`src/rtl/nand_bank_pipe.sv`:
```
// Bank of CHANNELS reduction gates with per-channel runtime function select,
// one valid/ready output register and saturating per-channel output-transition counters.
module nand_bank_pipe #(
  parameter int CHANNELS = 2,
  parameter int INPUTS   = 4,
  parameter int CNT_W    = 8,
  localparam int SEL_W   = (CHANNELS > 1) ? $clog2(CHANNELS) : 1
) (
  input  logic                      clk,
  input  logic                      reset,
  input  logic [CHANNELS*INPUTS-1:0] in_data,
  input  logic                      in_valid,
  output logic                      in_ready,
  output logic [CHANNELS-1:0]       out_y,
  output logic                      out_valid,
  input  logic                      out_ready,
  input  logic                      cfg_we,
  input  logic [SEL_W-1:0]          cfg_chan,
  input  logic [2:0]                cfg_func,
  input  logic                      cnt_clr,
  output logic [CHANNELS*CNT_W-1:0] tog_cnt
);

  // Handshake: a transfer happens on a rising edge where valid && ready.
  // in_ready depends only on the output register state and out_ready,
  // never on in_valid, so upstream may use it to decide whether to assert valid.

  localparam logic [2:0] F_AND  = 3'd1;
  localparam logic [2:0] F_NOR  = 3'd2;
  localparam logic [2:0] F_OR   = 3'd3;
  localparam logic [2:0] F_XOR  = 3'd4;
  localparam logic [2:0] F_XNOR = 3'd5;

  logic                accept;
  logic [2:0]          func_q [CHANNELS];
  logic [CHANNELS-1:0] ref_q;
  logic [CHANNELS-1:0] gate_y;
  logic [CNT_W-1:0]    cnt_q  [CHANNELS];

  assign in_ready = !out_valid || out_ready;
  assign accept   = in_valid && in_ready;

  // Codes 0, 6 and 7 all fall to the default NAND arm.
  always_comb begin
    gate_y = '0;
    for (int c = 0; c < CHANNELS; c++) begin
      case (func_q[c])
        F_AND:   gate_y[c] = &in_data[c*INPUTS +: INPUTS];
        F_NOR:   gate_y[c] = ~|in_data[c*INPUTS +: INPUTS];
        F_OR:    gate_y[c] = |in_data[c*INPUTS +: INPUTS];
        F_XOR:   gate_y[c] = ^in_data[c*INPUTS +: INPUTS];
        F_XNOR:  gate_y[c] = ~^in_data[c*INPUTS +: INPUTS];
        default: gate_y[c] = ~&in_data[c*INPUTS +: INPUTS];
      endcase
    end
  end

  always_ff @(posedge clk) begin
    if (reset) begin
      out_valid <= 1'b0;
      out_y     <= '1;
      ref_q     <= '1;
      for (int c = 0; c < CHANNELS; c++) begin
        func_q[c] <= 3'd0;
        cnt_q[c]  <= '0;
      end
    end else begin
      if (accept) begin
        out_y     <= gate_y;
        out_valid <= 1'b1;
        ref_q     <= gate_y;
      end else if (out_ready) begin
        out_valid <= 1'b0;
      end
      // gate_y above was computed from the pre-write function, so a same-cycle
      // config write only affects later accepts.
      for (int c = 0; c < CHANNELS; c++) begin
        if (cfg_we && (cfg_chan == SEL_W'(c))) begin
          func_q[c] <= cfg_func;
        end
        if (cnt_clr) begin
          cnt_q[c] <= '0;
        end else if (accept && (gate_y[c] != ref_q[c]) && (cnt_q[c] != {CNT_W{1'b1}})) begin
          cnt_q[c] <= cnt_q[c] + CNT_W'(1);
        end
      end
    end
  end

  for (genvar g = 0; g < CHANNELS; g++) begin : g_cnt
    assign tog_cnt[g*CNT_W +: CNT_W] = cnt_q[g];
  end

endmodule

```
`config.mk`:
```
export PLATFORM = asap7
export DESIGN_NAME = nand_bank_pipe
export DESIGN_NICKNAME = d
export VERILOG_FILES = /design/src/rtl/nand_bank_pipe.sv
export SDC_FILE = /design/constraint.sdc
export NUM_CORES = 1
export LEC_CHECK = 0
export BUFFER_PORTS_ARGS = -buffer_cell BUFx4_ASAP7_75t_R
export CORE_UTILIZATION = 40
export CORNER = BC
export DETAILED_ROUTE_END_ITERATION = 10
export GPL_TIMING_DRIVEN = 0
export PLACE_DENSITY = 0.63
export SYNTH_ARGS = -nofsm -noshare
export SYNTH_HDL_FRONTEND = slang
export SYNTH_SLANG_ARGS = --single-unit
export TNS_END_PERCENT = 1
```
`constraint.sdc`:
```
# times in ps, capacitances in fF
create_clock -name clk -period 210 [get_ports clk]
set_clock_uncertainty 5 [all_clocks]
set_input_delay 42 -clock clk [delete_from_list [all_inputs] [get_ports clk]]
set_output_delay 42 -clock clk [all_outputs]
set_load 1 [all_outputs]
```
==> results_dict.tcl, run 1 <==
set metrics [dict create \
    startpoint_type "flop" \
    p_total_mw 0.442 \
    maxSlewHeadroom_pct 88.3 \
    firstDrtPassIters 3 \
    whs_path_depth 2 \
    synth_top_area_cell "DFFHQNx1" \
    io_pins 38 \
    routedWlPerCell_um 1.31 \
    irDropWorstVdd_v 0.00447 \
    synth_seq_cells 25 \
    r2r_cells 8 \
    syn_area_per_cell_um2 0.119 \
    htreeDepth 1 \
    grt_pass1_vias 1737 \
    critPathMaxFanout 7 \
    slowest_stage "OR5x1" \
    r2r_start "func_q[0][1]$_DFFE_PP_" \
    reg2reg_slack_ps -12 \
    cts_sinks 25 \
    grt_pass1_wl_um 694 \
    nNetsFinal 278 \
    hold_class "input pin to flop" \
    routed_wirelength_um 414 \
    overflow 0 \
    die_w_um 9.75 \
    worst_pin_slew_ps 37.3 \
    synth_top_area_share_pct 30.4 \
    fmax_ghz 4.50 \
    die_h_um 9.75 \
    drtIter0Drc 6 \
    yosysMostFrequentCell "INVx1" \
    violations "negative setup slack" \
    slew_violations 0 \
    cts_hold_buf 0 \
    cts-root-buf "BUFx2" \
    drive_above_1_share_pct 48.6 \
    cp_num_buf_inv 1 \
    slowest_delay_ps 41 \
    crit_type "flop to flop" \
    synthesis.nets 219 \
    netlist_area_um2 24.0 \
    worstPathCellList "BUFx3, NAND2x1, NOR3x1, OR5x1, OR5x1, AND2x4, AO21x1, OAI21x1" \
    powerDensity_nw_per_um2 13900 \
    grt_usage_pct 5.38 \
    placed_area_um2 29.4 \
    drc 0 \
    p_leak_nw 24.0 \
    die-area_um2 95.0 \
    syn_to_final_growth_pct 32.5 \
    io_buffers 37 \
    cp_num_cells 8 \
    min-delay-start "reset" \
    routed_via_density 5.88 \
    hold_viol_final 0 \
    start_util_pct 41.1 \
    finalSetupViolCount 15 \
    cts_tree "built" \
    cp.required_ps 234 \
    post-route-min-period_ps 222 \
    hold_end "out_valid$_SDFFE_PP0P_" \
    reg2reg_to "cnt_q[0][1]$_SDFFCE_PN0P_" \
    cp_common_cell "OR5x1" \
    antenna_cells 0 \
    vias 1853 \
    yosysWarnings 1 \
    clk_pin_slew_worst_paths_ps 36 \
    netlist_instances 201 \
    period_share_pct 106 \
    outcome "complete, but fails checks" \
    setup_ws_ps -12.3 \
    place_ws_ps -39.3 \
    cts_buffers 3 \
    grt_setup_unrepaired "true" \
    dp.cells 294 \
    grt_max_degree 16 \
    endpoint_kind "flop" \
    cp_data_arrival_time_ps 247 \
    ys.flop_type "DFFHQNx1" \
    synth_area_leaders "DFFHQNx1, AO21x1, XNOR2x2" \
    ys_top_cells_by_count "INVx1, DFFHQNx1, AO21x1" \
    cp_top_family "simple AND/OR/NAND/NOR gates" \
    ant_nets 0 \
    whs_ps 8.65 \
    core_um2 58.4 \
    cts_buffer_depth 2 \
    insertion_delay_ps 38 \
    synth_seq_area_share_pct 30.4 \
    hpwl_um 320 \
    cap_violations 0 \
    async_reset_ff_share_pct 0 \
    gp_congestion 0.515 \
    row_count 28 \
    netlist-cell-type-count 28 \
    instances_no_fill 315 \
    final_cell_area_um2 31.8 \
]
registers in the layout (all words and copies together) (netlist names):
register	cells
cnt_q	16
func_q	6
out_valid	1
ref_q	2
layout by cell type, fill, tap and decap left out, types with 4 or more instances in the layout:
| master | instances |
|---|---|
| NAND2x1 | 15 |
| NOR2x1 | 5 |
| BUFx2 | 6 |
| OAI21x1 | 10 |
| BUFx4 | 37 |
| AND2x2 | 13 |
| BUFx3 | 20 |
| DFFHQNx2 | 5 |
| AND3x1 | 10 |
| INVx1 | 27 |
| AND4x1 | 4 |
| OR3x1 | 8 |
| AO21x1 | 18 |
| NOR3x1 | 5 |
| OR2x2 | 7 |
| DFFHQNx1 | 20 |
| XNOR2x2 | 9 |
| OR4x1 | 4 |
| OA211x2 | 8 |
stage by stage:
stage	TNS, ps	util (%)
floorplan	-209	-
global placement	-596	50.4
detailed placement	-595	50.4
CTS	-114	53.3
global route	-183	54.5
finish	-102	54.5
layer usage:
metal	GRT usage (%)	wire, um	vias up
M3	10.6	203	76
M1	-	-	794
M6	0	0	0
M4	2.28	27	23
M2	11.8	169	960
M5	1.41	14	0
M7	0	0	-
layout make-up:
class | instances | area (um^2)
inverters | 28 | 1.24
flip-flops and latches | 25 | 7.36
fillers | 329 | 26.6
well taps | 56 | 1.63
clock buffers | 4 | 0.656
multi-input cells | 141 | 15.0
repair buffers | 53 | 5.18
plain buffers | 8 | 0.714
power by group:
group	total [mW]	switching, mW	internal [mW]
sequential	0.192	0.00552	0.186
clock	0.145	0.0617	0.0832
combinational	0.105	0.0456	0.0595
worst max-delay path by stage:
stage                     slack, ps                         to              startpoint
final                           -12  cnt_q[0][1]$_SDFFCE_PN0P_  func_q[0][1]$_DFFE_PP_
after CTS                       -14  cnt_q[0][6]$_SDFFCE_PN0P_  func_q[0][1]$_DFFE_PP_
after floorplan                 -15  cnt_q[0][1]$_SDFFCE_PN0P_              in_data[1]
after detailed placement        -39  cnt_q[0][1]$_SDFFCE_PN0P_              in_data[1]
after global placement          -39  cnt_q[0][1]$_SDFFCE_PN0P_              in_data[1]
after global routing            -18  cnt_q[0][6]$_SDFFCE_PN0P_  func_q[0][1]$_DFFE_PP_
kinds of logic (layout without fill, tap and decap cells):
kind of cell	after synthesis	in the layout	synth area share, %
buffers and inverters	36	93	7.77
XOR/XNOR	12	12	8.01
AO/OA/AOI/OAI	46	46	20.5
flip-flops	25	25	30.4
AND/OR/NAND/NOR	82	83	33.4
timing repair:
action	4_1_cts	5_1_grt
pin swaps	9	5
setup buffers	8	8
setup endpoints to repair	16	16
cloned	1	0
gates resized for setup	11	0
Power figures use the tool's default switching activity.
==> run 2, diff against run 1 <==
CTS_CLUSTER_SIZE = 8   (was default)
PLACE_DENSITY = default   (was 0.63)
PLACE_DENSITY_LB_ADDON = 0.08   (was default)
==> run 2 against run 1 <==
Against the previous run: the run still ends with negative setup slack unresolved; cell count is 0.32% lower; count of clock-buffer cells in the layout stayed put; combinational power hardly changed; first-iteration DRC count is 50% higher; maximum frequency is 1.4% higher; register-to-register slack better by 3 ps; worst hold slack better by 0.43 ps; worst setup slack better by 3.1 ps; critical path type unchanged; highest routed layer unchanged.
==> results_dict.tcl, run 2 (synthesis gave the netlist of run 1 again) <==
set metrics [dict create \
    grt_usage_pct 5.36 \
    critPathMaxFanout 5 \
    drc 0 \
    cts_buffer_depth 2 \
    violations "negative setup slack" \
    cp.required_ps 236 \
    regMostFlops "cnt_q" \
    syn_to_final_growth_pct 32.4 \
    overflow 0 \
    worstPathCellList "OR5x1, BUFx3, NOR3x1, OR3x1, OR5x1, AND2x4, AO21x1, OAI21x1" \
    final_cell_area_um2 31.8 \
    fmax_ghz 4.56 \
    finalSetupViolCount 15 \
    clk_pin_slew_worst_paths_ps 35 \
    grt_pass1_wl_um 691 \
    slowest_delay_ps 50 \
    firstDrtPassIters 3 \
    period_share_pct 104 \
    largest_register_ffs 16 \
    hold_viol_final 0 \
    endpoint_kind "flop" \
    maxSlewHeadroom_pct 88.0 \
    powerDensity_nw_per_um2 13900 \
    outcome "complete, but fails checks" \
    cts-root-buf "BUFx2" \
    post-route-min-period_ps 219 \
    irDropWorstVdd_v 0.00475 \
    cts_buffers 3 \
    reg_top3 "cnt_q (16), func_q (6), ref_q (2)" \
    hpwl_um 320 \
    cap_violations 0 \
    cts_tree "built" \
    die-area_um2 95.0 \
    io_buffers 37 \
    insertion_delay_ps 38 \
    grt_pass1_vias 1734 \
    setup_ws_ps -9.21 \
    routedWlPerCell_um 1.31 \
    cts_hold_buf 0 \
    routed_wirelength_um 412 \
    gp_congestion 0.510 \
    placed_area_um2 29.4 \
    routed_via_density 5.75 \
    slew_violations 0 \
    fillers 335 \
    layout_common_cells "BUFx4, INVx1, DFFHQNx1, BUFx3, AO21x1" \
    io_pins 38 \
    vias 1805 \
    p_leak_nw 23.9 \
    startpoint_type "flop" \
    ant_nets 0 \
    core_um2 58.4 \
    drive_above_1_share_pct 48.8 \
    start_util_pct 41.1 \
    die_w_um 9.75 \
    cts_sinks 25 \
    final_common_cell "BUFx4" \
    grt_setup_unrepaired "true" \
    die_h_um 9.75 \
    worst_pin_slew_ps 38.5 \
    cp_common_cell "OR5x1" \
    htreeDepth 1 \
    nNetsFinal 277 \
    hold_class "input pin to flop" \
    place_ws_ps -39.8 \
    slowest_stage "DFFHQNx1" \
    grt_max_degree 16 \
    row_count 28 \
    cp_num_buf_inv 1 \
    antenna_cells 0 \
    crit_type "flop to flop" \
    cp_data_arrival_time_ps 245 \
    cp_top_family "simple AND/OR/NAND/NOR gates" \
    drtIter0Drc 9 \
]
run 2: cell types whose count changed in the layout (fill, tap and decap cells not counted):
cell     previous run  this run
BUFx3              20        19
NAND2x1            15        14
NAND2x2             2         3
run 2: cell type report:
type | instances | area [um^2] | area share (%)
buffer | 8 | 0.714 | 2.25
clock buffer | 4 | 0.656 | 2.06
inverter | 28 | 1.24 | 3.90
multi-input combinational | 141 | 15.1 | 47.5
sequential | 25 | 7.36 | 23.2
tap | 56 | 1.63 | 5.14
timing repair buffer | 52 | 5.09 | 16.0
run 2: routing by layer:
| metal | routed length (um) | up-vias | GRT usage (%) | part of all wire, % |
|---|---|---|---|---|
| M7 | 0 | - | 0 | 0 |
| M6 | 0 | 0 | 0 | 0 |
| M5 | 18 | 0 | 2.15 | 4.4 |
| M4 | 20 | 28 | 1.39 | 4.9 |
| M3 | 205 | 69 | 11.0 | 50 |
| M2 | 168 | 916 | 11.3 | 41 |
| M1 | - | 792 | - | - |
run 2: per-stage QoR:
| stage | power (mW) | utilization (%) | std cells | hold WS, ps | setup TNS (ps) |
|---|---|---|---|---|---|
| 6_report | 0.441 | 54.4 | 314 | 9.08 | -83.6 |
| 5_1_grt | 0.454 | 54.4 | 314 | 7.31 | -176 |
| 4_1_cts | 0.441 | 52.6 | 303 | 8.24 | -146 |
| 3_5_place_dp | 0.298 | 50.4 | 294 | 33.1 | -607 |
| 3_3_place_gp | 0.297 | 50.4 | 294 | 32.6 | -598 |
| 2_1_floorplan | 0.271 | - | 201 | 31.0 | -209 |
run 2: worst reg2reg max path: cells and delay by family (launching register included):
| family | cells | stage delay, ps |
|---|---|---|
| flip-flops | 1 | 50 |
| AO/OA/AOI/OAI | 2 | 25 |
| AND/OR/NAND/NOR | 5 | 118 |
| buffers and inverters | 1 | 15 |
run 2: where the power goes:
part / internal, mW / switching, mW / leakage, nW
registers: 0.186 / 0.00514 / 4.25
clock network: 0.0832 / 0.0610 / 0.587
logic: 0.0591 / 0.0459 / 19.1
total: 0.328 / 0.112 / 23.9
run 2: what timing repair did:
item / CTS / global route
setup endpoints to repair: 16 / 16
gates cloned: 1 / 0
pin swaps: 6 / 8
setup buffers: 4 / 11
gates resized for setup: 9 / 3
run 2: path summary, 6_finish.rpt:
check / from / endpoint / slack, ps / cells past startpoint
setup / recovery: cnt_q[0][4]$_SDFFCE_PN0P_ / cnt_q[0][6]$_SDFFCE_PN0P_ / -9 / 8
hold / removal: reset / out_valid$_SDFFE_PP0P_ / 9 / 2
setup reg to reg: cnt_q[0][4]$_SDFFCE_PN0P_ / cnt_q[0][6]$_SDFFCE_PN0P_ / -9 / 8
hold reg to reg: cnt_q[0][4]$_SDFFCE_PN0P_ / cnt_q[0][4]$_SDFFCE_PN0P_ / 35 / 1
==> run 3, diff against run 2 <==
SETUP_SLACK_MARGIN = 50.0   (was default)
==> run 3 against run 2 <==
Against the previous run: first-iteration DRC count is 22% lower; highest routed layer unchanged; maximum frequency increased by 0.38%; critical path depth increased by 1; wire length increased by 0.49%; via count up 0.89%; sequential cell count unchanged; the run still ends with negative setup slack unresolved; worst setup slack better by 0.83 ps; largest cell class unchanged; non-clock buffer count did not move; cell count did not move; die area unchanged; worst hold slack about the same; combinational power about the same.
==> results_dict.tcl, run 3 (synthesis gave the netlist of run 1 again) <==
set metrics [dict create \
    post-route-min-period_ps 218 \
    hold_viol_final 0 \
    endpoint_kind "flop" \
    row_count 28 \
    cap_violations 0 \
    reg_top3 "cnt_q (16), func_q (6), ref_q (2)" \
    grt_pass1_vias 1754 \
    cts_sinks 25 \
    ant_nets 0 \
    m4_usage_pct 1.48 \
    largest_register_ffs 16 \
    dp.cells 294 \
    antenna_cells 0 \
    clk_pin_slew_worst_paths_ps 35 \
    place_ws_ps -39.8 \
    io_pins 38 \
    maxSlewHeadroom_pct 88.0 \
    slew_violations 0 \
    cp_num_buf_inv 2 \
    p_leak_nw 25.5 \
    wl_m4_um 21 \
    violations "negative setup slack" \
    cp_num_cells 9 \
    hold_class "input pin to flop" \
    whs_ps 9.12 \
    slowest_delay_ps 41 \
    crit_type "flop to flop" \
    fmax_ghz 4.58 \
    whs_path_depth 2 \
    fillers 329 \
    irDropWorstVdd_v 0.00475 \
    slowest_stage "DFFHQNx1" \
    grt_setup_unrepaired "true" \
    outcome "complete, but fails checks" \
    final_cell_area_um2 32.6 \
    cp_top_family "simple AND/OR/NAND/NOR gates" \
    grt_max_degree 16 \
    grt_pass1_wl_um 698 \
    vias 1821 \
    io_buffers 37 \
    groute.layer.m2.usage_pct 11.2 \
    die_h_um 9.75 \
    worst_pin_slew_ps 38.5 \
    period_share_pct 104 \
    start_util_pct 41.1 \
    p_total_mw 0.444 \
    final_common_cell "BUFx4" \
    drive_above_1_share_pct 51.2 \
    drtIter0Drc 7 \
    worstPathCellList "BUFx3, OR5x1, BUFx3, NOR3x1, OR3x1, OR5x1, AND2x4, AO21x1, OAI21x1" \
    cts_hold_buf 0 \
    critPathMaxFanout 5 \
    overflow 0 \
    cts_buffer_depth 2 \
    die-area_um2 95.0 \
    r2r_cells 9 \
    layout_common_cells "BUFx4, INVx1, DFFHQNx1, AO21x1, BUFx3" \
    route.m3.wl_um 204 \
    setup_ws_ps -8.38 \
    syn_to_final_growth_pct 35.6 \
    final_util_pct 55.8 \
    nNetsFinal 277 \
    placed_area_um2 29.4 \
    die_w_um 9.75 \
    powerDensity_nw_per_um2 13600 \
    cts_buffers 3 \
    regMostFlops "cnt_q" \
    cp.required_ps 236 \
    cts_tree "built" \
    grt_usage_pct 5.40 \
    drc 0 \
    firstDrtPassIters 3 \
    top_usage_layer "M3" \
    hpwl_um 320 \
    routedWlPerCell_um 1.32 \
    routed_wirelength_um 414 \
    instances_no_fill 314 \
    core_um2 58.4 \
    gp_congestion 0.510 \
    tns_ps -77.3 \
    insertion_delay_ps 38 \
    wl_m2_um 170 \
    routed_via_density 5.80 \
    startpoint_type "flop" \
    finalSetupViolCount 15 \
    cts-root-buf "BUFx2" \
    use_m3_pct 11.2 \
    htreeDepth 1 \
    cp_data_arrival_time_ps 244 \
]
-- run 3: cell count changes in the layout (fill, tap and decap cells not counted), moves of 6 or more --
cell / change
BUFx4: -13
BUFx6f: +9
BUFx4f: +8
INVx1: -6
-- run 3: area by class of cell --
type | instances | area (um^2) | area share, %
Inverter | 28 | 1.41 | 4.34
Tap cell | 56 | 1.63 | 5.02
Multi-Input combinational cell | 141 | 15.1 | 46.4
Sequential cell | 25 | 7.36 | 22.6
Timing Repair Buffer | 52 | 5.60 | 17.2
Clock buffer | 4 | 0.656 | 2.02
Buffer | 8 | 0.802 | 2.46
-- run 3: worst register-to-register path, stage delays in order, from the launching register on --
cell,delay (ps)
DFFHQNx1,41
BUFx3,16
OR5x1,14
BUFx3,15
NOR3x1,12
OR3x1,21
OR5x1,40
AND2x4,22
AO21x1,19
OAI21x1,6
-- run 3: timing repair --
| item | in CTS | in global routing |
|---|---|---|
| cloned | 1 | 0 |
| endpoints found under the setup margin | 37 | 37 |
| setup buffers | 4 | 11 |
| gates resized for setup | 33 | 16 |
| pin swaps | 13 | 9 |
-- run 3: path summary, 6_finish.rpt --
check                       startpoint                        end  slack [ps]
min reg2reg  cnt_q[0][4]$_SDFFCE_PN0P_  cnt_q[0][4]$_SDFFCE_PN0P_          34
min                              reset     out_valid$_SDFFE_PP0P_           9
max          cnt_q[0][1]$_SDFFCE_PN0P_  cnt_q[0][6]$_SDFFCE_PN0P_          -8
max reg2reg  cnt_q[0][1]$_SDFFCE_PN0P_  cnt_q[0][6]$_SDFFCE_PN0P_          -8
-- run 3: where the power goes --
| part | internal [mW] | total [mW] | switching, mW |
|---|---|---|---|
| clock | 0.0832 | 0.144 | 0.0609 |
| sequential | 0.186 | 0.191 | 0.00523 |
| combinational | 0.0611 | 0.108 | 0.0471 |
| total | 0.330 | 0.444 | 0.113 |
-- run 3: routing by layer --
metal	share of wire, %	vias up
M7	0	-
M4	5.1	28
M6	0	0
M3	49	72
M5	4.6	0
M1	-	792
M2	41	929
